===== config.mk =====
export PLATFORM = asap7
export DESIGN_NAME = led_blinker_flat
export DESIGN_NICKNAME = d
export VERILOG_FILES = /design/src/rtl/led_blinker_pkg.sv /design/src/rtl/led_blinker_if.sv /design/src/rtl/led_blinker_blink_timer.sv /design/src/rtl/led_blinker.sv /design/src/flat_wrapper.sv
export SDC_FILE = /design/constraint.sdc
export NUM_CORES = 1
export LEC_CHECK = 0
export BUFFER_PORTS_ARGS = -buffer_cell BUFx2_ASAP7_75t_R
export CORE_MARGIN = 1
export CORE_UTILIZATION = 35
export CORNER = BC
export DETAILED_ROUTE_END_ITERATION = 12
export HOLD_SLACK_MARGIN = 15.0
export PLACE_DENSITY = 0.55
export SYNTH_ARGS = -nofsm -noshare
export SYNTH_HDL_FRONTEND = slang
export SYNTH_SLANG_ARGS = --single-unit

===== constraint.sdc =====
# times in ps, capacitances in fF
create_clock -name clk_i -period 265 [get_ports clk_i]
set_input_delay 13.25 -clock clk_i [delete_from_list [all_inputs] [get_ports clk_i]]
set_output_delay 13.25 -clock clk_i [all_outputs]
set_load 0.5 [all_outputs]

===== src/rtl/led_blinker_pkg.sv =====
// Shared types and width helpers for the LED blinker.
// Retrigger mode is selected by the LED_BLINKER_RETRIG_EN macro in led_blinker.sv.
package led_blinker_pkg;

    typedef enum logic [1:0] {
        IDLE = 2'd0,
        ON   = 2'd1,
        OFF  = 2'd2
    } blink_st_t;

    function automatic int pend_width(input int max_pending);
        return $clog2(max_pending + 1);
    endfunction

    // A one-bit counter is the floor so that ON_CLKS=OFF_CLKS=1 still elaborates.
    function automatic int timer_width(input int on_clks, input int off_clks);
        int m;
        m = (on_clks > off_clks) ? on_clks : off_clks;
        if (m < 2) return 1;
        return $clog2(m);
    endfunction

endpackage


===== src/rtl/led_blinker_if.sv =====
// Event-in / LED-out signal bundle of the blinker; slave is the blinker side.
interface led_blinker_if
    import led_blinker_pkg::*;
#(
    parameter int MAX_PENDING = 15
) ();

    localparam int PW = pend_width(MAX_PENDING);

    logic          event_i;
    logic          led_o;
    logic          busy_o;
    logic [PW-1:0] pending_o;
    logic          overflow_o;

    modport slave (
        input  event_i,
        output led_o,
        output busy_o,
        output pending_o,
        output overflow_o
    );

    modport master (
        output event_i,
        input  led_o,
        input  busy_o,
        input  pending_o,
        input  overflow_o
    );

endinterface


===== src/rtl/led_blinker_blink_timer.sv =====
// Loadable down-counter shared by the ON and OFF phases; holds at zero.
module blink_timer #(
    parameter int W = 2
) (
    input  logic         clk_i,
    input  logic         rst_i,
    input  logic         load_i,
    input  logic [W-1:0] value_i,
    output logic         zero_o
);

    logic [W-1:0] count_q;
    logic [W-1:0] count_d;

    always_comb begin
        count_d = count_q;
        if (load_i) begin
            count_d = value_i;
        end else if (count_q != '0) begin
            count_d = count_q - 1'b1;
        end
    end

    always_ff @(posedge clk_i) begin
        if (rst_i) begin
            count_q <= '0;
        end else begin
            count_q <= count_d;
        end
    end

    assign zero_o = (count_q == '0);

endmodule


===== src/rtl/led_blinker.sv =====
// Turns event pulses into ON_CLKS-high / OFF_CLKS-low blinks with a saturating event queue.
// Define LED_BLINKER_RETRIG_EN to make events during ON extend the current blink instead of queueing.
module led_blinker
    import led_blinker_pkg::*;
#(
    parameter int ON_CLKS     = 1000,
    parameter int OFF_CLKS    = 1000,
    parameter int MAX_PENDING = 15
) (
    input  logic          clk_i,
    input  logic          rst_i,
    led_blinker_if.slave  bus
);

    localparam int PW = pend_width(MAX_PENDING);
    localparam int TW = timer_width(ON_CLKS, OFF_CLKS);

    localparam logic [TW-1:0] ON_LOAD  = TW'(ON_CLKS - 1);
    localparam logic [TW-1:0] OFF_LOAD = TW'(OFF_CLKS - 1);
    localparam logic [PW-1:0] PEND_MAX = PW'(MAX_PENDING);

    blink_st_t     state_q, state_d;
    logic [PW-1:0] pending_q, pending_d;
    logic          led_q, led_d;
    logic          ovf_q, ovf_d;

    logic          tmr_load;
    logic [TW-1:0] tmr_value;
    logic          tmr_zero;
    logic          enq;
    logic          deq;
    logic          retrig_hit;

    blink_timer #(
        .W (TW)
    ) u_timer (
        .clk_i   (clk_i),
        .rst_i   (rst_i),
        .load_i  (tmr_load),
        .value_i (tmr_value),
        .zero_o  (tmr_zero)
    );

    always_ff @(posedge clk_i) begin
        if (rst_i) begin
            state_q   <= IDLE;
            pending_q <= '0;
            led_q     <= 1'b0;
            ovf_q     <= 1'b0;
        end else begin
            state_q   <= state_d;
            pending_q <= pending_d;
            led_q     <= led_d;
            ovf_q     <= ovf_d;
        end
    end

    always_comb begin
        state_d = state_q;
        case (state_q)
            IDLE: begin
                if (bus.event_i || (pending_q != '0)) begin
                    state_d = ON;
                end
            end
            ON: begin
                if (retrig_hit) begin
                    state_d = ON;
                end else if (tmr_zero) begin
                    state_d = OFF;
                end
            end
            OFF: begin
                if (tmr_zero) begin
                    state_d = (pending_q != '0) ? ON : IDLE;
                end
            end
            default: state_d = IDLE;
        endcase
    end

    // An event arriving in IDLE starts the blink itself; a queued one is only
    // drawn down when no fresh event is available to start it.
    always_comb begin
        enq        = 1'b0;
        deq        = 1'b0;
        retrig_hit = 1'b0;
        case (state_q)
            IDLE: begin
                deq = !bus.event_i && (pending_q != '0);
            end
            ON: begin
`ifdef LED_BLINKER_RETRIG_EN
                retrig_hit = bus.event_i;
`else
                enq = bus.event_i;
`endif
            end
            OFF: begin
                enq = bus.event_i;
                deq = tmr_zero && (pending_q != '0);
            end
            default: begin
                enq = 1'b0;
            end
        endcase

        tmr_load  = ((state_d != state_q) && (state_d != IDLE)) || retrig_hit;
        tmr_value = (state_d == OFF) ? OFF_LOAD : ON_LOAD;

        pending_d = pending_q;
        ovf_d     = 1'b0;
        if (enq && !deq) begin
            if (pending_q == PEND_MAX) begin
                ovf_d = 1'b1;
            end else begin
                pending_d = pending_q + 1'b1;
            end
        end else if (deq && !enq) begin
            pending_d = pending_q - 1'b1;
        end

        led_d = (state_d == ON);
    end

    assign bus.led_o      = led_q;
    assign bus.pending_o  = pending_q;
    assign bus.overflow_o = ovf_q;
    assign bus.busy_o     = (state_q != IDLE) || (pending_q != '0);

endmodule

===== src/flat_wrapper.sv =====
// flat-port wrapper written by rule: the top's interface ports become plain ports
module led_blinker_flat import led_blinker_pkg::*;
#(
    parameter int ON_CLKS     = 1000,
    parameter int OFF_CLKS    = 1000,
    parameter int MAX_PENDING = 15
)
  (clk_i, rst_i, bus_event_i, bus_led_o, bus_busy_o, bus_pending_o, bus_overflow_o);
  led_blinker_if #(.MAX_PENDING(MAX_PENDING)) bus_i ();
  input  logic clk_i;
  input  logic rst_i;
  input wire logic [$bits(bus_i.event_i)-1:0] bus_event_i;
  output wire logic [$bits(bus_i.led_o)-1:0] bus_led_o;
  output wire logic [$bits(bus_i.busy_o)-1:0] bus_busy_o;
  output wire logic [$bits(bus_i.pending_o)-1:0] bus_pending_o;
  output wire logic [$bits(bus_i.overflow_o)-1:0] bus_overflow_o;
  assign bus_i.event_i = bus_event_i;
  assign bus_led_o = bus_i.led_o;
  assign bus_busy_o = bus_i.busy_o;
  assign bus_pending_o = bus_i.pending_o;
  assign bus_overflow_o = bus_i.overflow_o;
  led_blinker #(.ON_CLKS(ON_CLKS), .OFF_CLKS(OFF_CLKS), .MAX_PENDING(MAX_PENDING)) u_core (.clk_i(clk_i), .rst_i(rst_i), .bus(bus_i));
endmodule

# --- Yosys cells after proc, flatten, opt, wreduce, memory -nomap -nowiden ---
# Index checks and enable logic that the tools add are counted.
op_classes:
  reduce_logical: 22
  eq_ne: 6
  n_mux: 13
  addsub: 3
  n_bitwise: 1
ops:
  columns: ["operator", "count"]
  rows:
  - ["$mux W10", 2]
  - ["$mux W4", 3]
  - ["$logic_not A10 Y1", 1]
  - ["$reduce_bool A10 Y1", 1]
  - ["$sub A10 B1 Y10 const B", 1]
  - ["$reduce_bool A2 Y1", 4]
  - ["$mux W2", 3]
  - ["$pmux W2 S3", 1]
  - ["$reduce_or A2 Y1", 3]
  - ["$logic_and A1 B1 Y1", 5]
  - ["$add A4 B1 Y4 const B", 1]
  - ["$eq A2 B1 Y1 const B", 2]
  - ["$eq A4 B4 Y1 const B", 1]
  - ["$reduce_bool A4 Y1", 1]
  - ["$sub A4 B1 Y4 const B", 1]
  - ["$logic_not A1 Y1", 3]
  - ["$mux W1", 3]
  - ["$eq A2 B2 Y1 const B", 1]
  - ["$logic_not A2 Y1", 1]
  - ["$logic_or A1 B1 Y1", 2]
  - ["$ne A2 B2 Y1", 1]
  - ["$ne A2 B2 Y1 const B", 1]
  - ["$pmux W1 S2", 1]
  - ["$reduce_and A2 Y1", 1]
  - ["$not A1 Y1", 1]
totals:
  word_cells: 51
  inputBits: 3
  ff_bits: 18

# --- Depth between registers and ports, before layout ---
# Gate-level depths: netlist (run 1).
depth:
  word_depth: 7
  depth_mapped: 7
  depth_no_buf: 6

# --- Modules after synthesis ---
# A second synthesis (run 1) with hierarchy kept.
hier_totals:
  hier_cells: 124
  hier_area_um2: 15.863
modules_own_cells:
  columns: ["mod", "area_each_um2", "cells_per_inst", "instances", "seq_area_each_um2"]
  rows:
  - ["blink_timer", 8.938, 62, 1, 2.916]
  - ["led_blinker", 6.926, 62, 1, 2.041]

# --- Least setup slack after synthesis (run 1) ---
# Ideal clock, no wire load.
synth_path:
  path_kind: "register to register"
  start: "register u_core.u_timer.count_q[2]"
  end: "register u_core.pending_q[3] (netlist: u_core.bus.pending_o[3])"
  path_slack_ps: 43.4
  setup_ps: 15.4
  t_arrival_ps: 206.3
  n_path_buf: 0
  t_required_ps: 249.6
  stages_incl_launch_ff: 7
  path_cell_list: "DFFHQNx1 -> AND4x2 -> AND5x2 -> AOI21x1 -> AOI21x1 -> OR3x1 -> AND4x2"
synth_via:
  elab_chain_len: 7
  elab_cells_between_ends: 10
synth_lines:
  columns: ["item", "line", "text"]
  rows:
  - ["start, declared", "led_blinker_blink_timer.sv:12", "logic [W-1:0] count_q;"]
  - ["start signal, assigned", "led_blinker_blink_timer.sv:28", "count_q <= count_d;"]
  - ["$logic_not A10 Y1 *", "led_blinker_blink_timer.sv:32", "assign zero_o = (count_q == '0);"]
  - ["$logic_and A1 B1 Y1 *", "led_blinker.sv:101", "deq = tmr_zero && (pending_q != '0);"]
  - ["$pmux W1 S2 *", "led_blinker.sv:88", "case (state_q)"]
  - ["$logic_not A1 Y1", "led_blinker.sv:113", "if (enq && !deq) begin"]
  - ["$logic_and A1 B1 Y1", "led_blinker.sv:113", null]
  - ["$ne A2 B2 Y1 (no source line) / $reduce_bool A2 Y1 (equally long branches)", null, null]
  - ["$reduce_and A2 Y1 (no source line)", null, null]
  - ["end signal, assigned", "led_blinker.sv:52", "pending_q <= pending_d;"]
  - ["end, declared", "led_blinker.sv:23", "logic [PW-1:0] pending_q, pending_d;"]
# Mark *: on every way between the ends. The rest lies on a longest branch, timed or not.
# A chain may end at the register's enable or synchronous reset.

# --- Final worst setup path (run 1) ---
# Ends and elaborated chain as after synthesis.

==> flow_metrics.tcl, run 1 <==
set metrics [dict create \
    status "complete, no violations" \
    synth_top_cell_by_area "DFFHQNx1" \
    clock_power_share_pct 10.0 \
    busiest_layer "M2" \
    cp-start-kind "register" \
    synth_top_area_share_pct 34.7 \
    antenna_cells 0 \
    worstSetupEndpointType "register" \
    period_share_pct 86.5 \
    cellLeakagePower_nw 9.82 \
    crit_path_cell_trace "AND4x2 -> AND5x2 -> AOI21x1 -> AOI21x1 -> OR3x1 -> AND4x2" \
    slew_headroom_pct 79.9 \
    insertion_delay_ps 33 \
    grt_pass1_vias 931 \
    dr_total_vias 1006 \
    ys_ff_latch 17 \
    power.total_uw 518 \
    synthDistinctLibCells 27 \
    h-tree-depth 1 \
    netlist_area_um2 14.3 \
    grtUsageTotal_pct 4.63 \
    synthesis.nets 113 \
    ir_drop_mv 5.59 \
    area_delta_synth_final_pct 17.1 \
    dieArea_um2 70.4 \
    grt_overflow 0 \
    rows 23 \
    firstDrtPassIters 2 \
    cts_sinks 17 \
    die_h_um 8.39 \
    regToRegSetupSlack_ps 36 \
    use_m4_pct 1.68 \
    io_pins 10 \
    rsz0062_at_grt "false" \
    ys_seq_area_share_pct 34.7 \
    final_common_cell "BUFx2" \
    drt_iter0_drc 24 \
    powerDensity_nw_per_um2 30900 \
    core-area_um2 39.2 \
    maxCapViolCount 0 \
    fin_setup_tns_ps 0 \
    crit_required_ps 291 \
    start_util_pct 36.4 \
    fin_util_pct 42.7 \
    register_area_um2 4.96 \
    critical_path_class "reg -> reg" \
    post-place-cells 163 \
    tightest_slew_ps 64.3 \
    gp_congestion 0.481 \
    switchingPower_uw 201 \
    clock_skew_ps 2.91 \
    m2_usage_pct 10.3 \
    die_x_um 8.39 \
    m3_usage_pct 8.95 \
    slowest_delay_ps 49 \
    multi_input_area_um2 8.50 \
    p_int_uw 316 \
    syn_inst 110 \
    p_seq_share_pct 36.3 \
    finalSetupViolCount 0 \
    numCtsBuffers 3 \
    crit_fanout 8 \
    power_switching_share_pct 38.9 \
    ys_warn_count 1 \
    layout-drive-gt1-share_pct 36.5 \
    fmax_mhz 4360 \
    viasPerCell 5.85 \
    min_path_type "in -> reg" \
    cts.reportedPaths.clkPinSlew_ps 23 \
    dp_hpwl_um 179 \
    ant_nets 0 \
    drv_slew 0 \
    cts_resized 0 \
    portBuffers 9 \
    drc 0 \
    fin_cells 172 \
    finalHoldViolations 0 \
    cts_buffer_depth 2 \
    syn_area_per_cell_um2 0.130 \
    final_cell_mix "BUFx2 (18), DFFHQNx1 (17), INVx1 (11), AND3x1 (11), AOI21x1 (8)" \
    fillers 190 \
    cp_slowest_cell "DFFHQNx1" \
    arrival_ps 255 \
    combPwrFrac_pct 53.8 \
    grt_pass1_wl_um 401 \
    cts_tree "built" \
    grt_max_degree 14 \
    synth_area_leaders "DFFHQNx1 (35%), AND3x1 (6.7%), AOI21x1 (6.5%), OA21x2 (5.0%), XNOR2x2 (4.5%)" \
    nNetsFinal 130 \
    post-route-min-period_ps 229 \
    clockRootBuffer "BUFx2" \
    wirelength_um 245 \
    wl_per_cell_um 1.42 \
]
[cells in the mapped netlist (all sizes together)]
library cell / n
XNOR2: 4
AND3: 11
NAND2: 4
AOI21: 8
OA21: 7
AO32: 1
AOI211: 1
OAI21: 3
AND5: 3
AOI22: 1
BUF: 3
DFFHQN: 17
OR2: 1
NAND3: 2
AND2: 6
XOR2: 3
INV: 12
NOR2: 3
AND4: 3
OR4: 2
AO21: 7
OA211: 2
OR3: 6
[power groups by stage]
stage | sequential [mW] | combinational [mW] | clock (mW)
6_report | 0.188 | 0.278 | 0.0517
5_1_grt | 0.190 | 0.290 | 0.0553
4_1_cts | 0.188 | 0.279 | 0.0529
3_5_place_dp | 0.192 | 0.274 | 0
3_3_place_gp | 0.191 | 0.273 | 0
2_1_floorplan | 0.184 | 0.252 | 0
[routing by layer]
| layer | vias up | wire length (um) |
|---|---|---|
| M7 | - | 0 |
| M6 | 0 | 0 |
| M5 | 0 | 7 |
| M4 | 11 | 13 |
| M3 | 38 | 118 |
| M2 | 537 | 105 |
| M1 | 420 | - |
[sequential cells by signal (all words and copies together), names as in the netlist]
signal                  flops
u_core.u_timer.count_q     10
u_core.bus.pending_o        4
u_core.bus.led_o            1
u_core.bus.overflow_o       1
u_core.state_q              1
[area by class of cell]
class                   count  area share (%)
multi-input cells          78            50.8
flip-flops and latches     17            29.6
well taps                  46            8.01
repair buffers             15            6.62
inverters                  12            3.22
clock buffers               4            1.74
[critical path, delay by kind of cell (launching register included)]
| family | cells | cell delay (ps) |
|---|---|---|
| AND/OR/NAND/NOR | 4 | 119 |
| AO/OA/AOI/OAI | 2 | 53 |
| flip-flops | 1 | 49 |
[final timing paths]
kind / start / to / depth (start not counted)
hold / removal: bus_event_i / u_core.bus.led_o$_SDFF_PP0_ / 4
setup / recovery: u_core.u_timer.count_q[2]$_SDFFE_PP0P_ / u_core.bus.pending_o[3]$_SDFFE_PP0P_ / 6
setup reg to reg: u_core.u_timer.count_q[2]$_SDFFE_PP0P_ / u_core.bus.pending_o[3]$_SDFFE_PP0P_ / 6
hold reg to reg: u_core.bus.pending_o[1]$_SDFFE_PP0P_ / u_core.bus.pending_o[1]$_SDFFE_PP0P_ / 2
[cells by family (layout without fill, tap and decap cells)]
| logic type | count (synthesis) | after routing | share of synthesized area, % |
|---|---|---|---|
| AOI/OAI and AO/OA | 30 | 30 | 23.0 |
| xor gates and xnor gates | 7 | 7 | 7.86 |
| buffers and inverters | 15 | 31 | 5.82 |
| DFF | 17 | 17 | 34.7 |
| and+or+nand+nor | 41 | 41 | 28.7 |
[stage by stage]
stage               hold slack [ps]  setup WS (ps)  instance area [um2]
CTS                            24.4           35.9                 16.7
detailed placement             27.6           33.4                 16.1
floorplan                      7.98           43.4                 14.3
finish                         24.9           35.7                 16.7
global route                   24.1           27.9                 16.7
global placement               27.6           36.9                 16.1
[what timing repair did]
| item | in CTS | in global routing |
|---|---|---|
| endpoints found under the setup margin | 0 | 0 |
| endpoints found under the hold margin | 5 | 0 |
| setup buffers | 0 | 0 |
| hold buffers | 5 | 0 |
Power figures use the tool's default switching activity.
==> run 2, diff against run 1 <==
--- a/config.mk
+++ b/config.mk
@@ -5,13 +5,14 @@
 export SDC_FILE = /design/constraint.sdc
 export NUM_CORES = 1
 export LEC_CHECK = 0
+export ABC_AREA = 1
 export BUFFER_PORTS_ARGS = -buffer_cell BUFx2_ASAP7_75t_R
 export CORE_MARGIN = 1
 export CORE_UTILIZATION = 35
 export CORNER = BC
 export DETAILED_ROUTE_END_ITERATION = 12
 export HOLD_SLACK_MARGIN = 15.0
-export PLACE_DENSITY = 0.55
+export PLACE_DENSITY = 0.54
 export SYNTH_ARGS = -nofsm -noshare
 export SYNTH_HDL_FRONTEND = slang
 export SYNTH_SLANG_ARGS = --single-unit
==> run 2 against run 1 <==
  * Clock skew shrank 0.20 ps
  * Global-route usage shrank 0.37 points
  * Synthesized cell count rose by 18%
  * Clock power hardly changed
  * Power increased by 37%
  * Core utilization fell by 1.4 points
  * Critical path depth rose by 4
  * Die area rose by 8.1%
  * Critical path type unchanged
  * Largest power group unchanged
  * Highest routed layer unchanged
==> flow_metrics.tcl, run 2 <==
set metrics [dict create \
    tightest_slew_ps 60.2 \
    rsz0062_at_grt "false" \
    ys_seq_area_share_pct 31.3 \
    numCtsBuffers 3 \
    post-route-min-period_ps 221 \
    min_to "u_core.bus.pending_o[3]$_SDFFE_PP0P_" \
    start_util_pct 36.5 \
    cts_buffer_depth 2 \
    synthTopCellsByCount "DFFHQNx1 (17), INVx1 (16), OA21x2 (13)" \
    cts.reportedPaths.clkPinSlew_ps 23 \
    period_share_pct 83.4 \
    yosysMostFrequentCell "DFFHQNx1" \
    h-tree-depth 1 \
    critical_path_class "reg -> reg" \
    synth_top_cell_by_area "DFFHQNx1" \
    clockRootBuffer "BUFx2" \
    min_path_type "in -> reg" \
    fin_cells 189 \
    wirelength_um 250 \
    io_pins 10 \
    slew_headroom_pct 81.2 \
    fin_util_pct 41.3 \
    reg2reg_from "u_core.u_timer.count_q[2]$_SDFFE_PP0P_" \
    dr_total_vias 1032 \
    power.total_uw 710 \
    postLayoutCellArea_um2 17.9 \
    fmax_mhz 4530 \
    cp-start-kind "register" \
    finalHoldViolations 0 \
    timing.final.ws_setup_ps 44.1 \
    timing.hold.ws_ps 19.8 \
    drv_slew 0 \
    combPwrFrac_pct 62.1 \
    ir_drop_mv 4.11 \
    synthDistinctLibCells 29 \
    clock_power_share_pct 7.3 \
    firstDrtPassIters 3 \
    hp-start "rst_i" \
    min_path_cells 5 \
    viasPerCell 5.46 \
    wl_per_cell_um 1.32 \
    crit_required_ps 290 \
    rows 24 \
    die_x_um 8.72 \
    drt-m2-wl_um 109 \
    async_flop_share_pct 0 \
    area_delta_synth_final_pct 13.3 \
    nNetsFinal 145 \
    netlist_area_um2 15.8 \
    antenna_cells 0 \
    switchingPower_uw 317 \
    maxCapViolCount 0 \
    arrival_ps 246 \
    ant_nets 0 \
    worstSetupEndpointType "register" \
    final_common_cell "DFFHQNx1" \
    grt_max_degree 12 \
    p_seq_share_pct 30.7 \
    largest_reg_flops 10 \
    grtUsageTotal_pct 4.26 \
    cts_sinks 17 \
    syn_area_per_cell_um2 0.122 \
    fin_setup_tns_ps 0 \
    drc 0 \
    portBuffers 9 \
    grt_overflow 0 \
    die_h_um 8.72 \
    syn_inst 130 \
    wl_m3_um 114 \
    crit_fanout 7 \
    cts_tree "built" \
    ys_warn_count 1 \
    layout-drive-gt1-share_pct 36.2 \
    regToRegSetupSlack_ps 44 \
    powerDensity_nw_per_um2 39700 \
    grt_pass1_wl_um 416 \
    largest-register "u_core.u_timer.count_q" \
    ys_ff_latch 17 \
    final_cell_mix "DFFHQNx1 (17), INVx1 (16), BUFx2 (16), OA21x2 (13), AOI21x1 (12)" \
    dp_slack_ps 43.9 \
    post-place-cells 182 \
    cellLeakagePower_nw 10.4 \
    dp_hpwl_um 201 \
    drt_iter0_drc 1 \
    timing.rr.end "u_core.bus.pending_o[3]$_SDFFE_PP0P_" \
    power_switching_share_pct 44.7 \
    reg2reg_depth 10 \
    ys.flop_type "DFFHQNx1" \
    p_int_uw 393 \
    finalSetupViolCount 0 \
    dpl-instance-area_um2 17.4 \
    insertion_delay_ps 33 \
    route.m4.wl_um 19 \
    synth_area_leaders "DFFHQNx1 (31%), AOI21x1 (8.8%), OA21x2 (8.4%), NAND2x1 (5.5%), AO21x1 (5.0%)" \
    grt_pass1_vias 974 \
    gp_congestion 0.486 \
    core-area_um2 43.4 \
    status "complete, no violations" \
    dieArea_um2 76.1 \
    synth_top_area_share_pct 31.3 \
    synthesis.nets 133 \
    clock_skew_ps 2.71 \
]
-- run 2: cell count changes in the layout (fill, tap and decap cells not counted), moves of 4 or more --
cell / before / now
NAND2x1: 4 / 10
NOR2x1: 3 / 8
INVx1: 11 / 16
OA21x2: 7 / 13
AOI21x1: 8 / 12
OR3x1: 6 / 1
AND3x1: 11 / 5
-- run 2: repair_timing --
item / 4_1_cts / 5_1_grt
setup buffers: 0 / 0
resized for setup: 0 / 0
hold buffers: 3 / 0
endpoints found under the hold margin: 6 / 0
-- run 2: power by group through the flow --
stage | Combinational (mW) | Sequential [mW] | Clock, mW
after floorplan | 0.419 | 0.209 | 0
after global placement | 0.440 | 0.222 | 0
after detailed placement | 0.442 | 0.223 | 0
after CTS | 0.445 | 0.218 | 0.0538
after global routing | 0.461 | 0.221 | 0.0552
final | 0.441 | 0.218 | 0.0517
-- run 2: worst max path at each step --
| stage | start | to |
|---|---|---|
| floorplan | u_core.u_timer.count_q[2]$_SDFFE_PP0P_ | u_core.bus.pending_o[2]$_SDFFE_PP0P_ |
| global placement | u_core.u_timer.count_q[2]$_SDFFE_PP0P_ | u_core.bus.pending_o[3]$_SDFFE_PP0P_ |
| detailed placement | u_core.u_timer.count_q[2]$_SDFFE_PP0P_ | u_core.bus.pending_o[3]$_SDFFE_PP0P_ |
| CTS | u_core.u_timer.count_q[2]$_SDFFE_PP0P_ | u_core.bus.pending_o[3]$_SDFFE_PP0P_ |
| global route | u_core.u_timer.count_q[2]$_SDFFE_PP0P_ | u_core.bus.pending_o[3]$_SDFFE_PP0P_ |
| finish | u_core.u_timer.count_q[2]$_SDFFE_PP0P_ | u_core.bus.pending_o[3]$_SDFFE_PP0P_ |
-- run 2: worst max-delay path, stage by stage, from the launching register on --
cell and delay, ps:
DFFHQNx1 52, NAND2x2 17, NOR2x2 17, NAND2x2 17, OAI21x1 11, AOI21x1 26
INVx2 10, OAI21x1 19, INVx3 12, AO21x1 19, AOI21x1 9
-- run 2: logic make-up after synthesis --
kind of cell    after synthesis  share of synthesized area (%)
fa+ha+maj                     1                          0.829
xor+xnor                      6                           6.36
simple gates                 37                           23.5
buf+inv                      27                           9.77
flops                        17                           31.3
compound gates               42                           28.2
-- run 2: final cells by class --
| type | instances | area (um2) |
|---|---|---|
| multi-input cells | 86 | 9.32 |
| well taps | 48 | 1.40 |
| repair buffers | 12 | 0.875 |
| clock buffers | 4 | 0.292 |
| fillers | 230 | 25.5 |
| inverters | 22 | 1.08 |
| flip-flops and latches | 17 | 4.96 |
-- run 2: per-layer routing --
layer  up-vias  GRT usage (%)  part of all wire, %
M3          34           8.04                   46
M6           0              0                    0
M1         437              -                    -
M7           -              0                    0
M5           0           1.35                  2.0
M4           9           1.50                  7.6
M2         552           9.84                   44
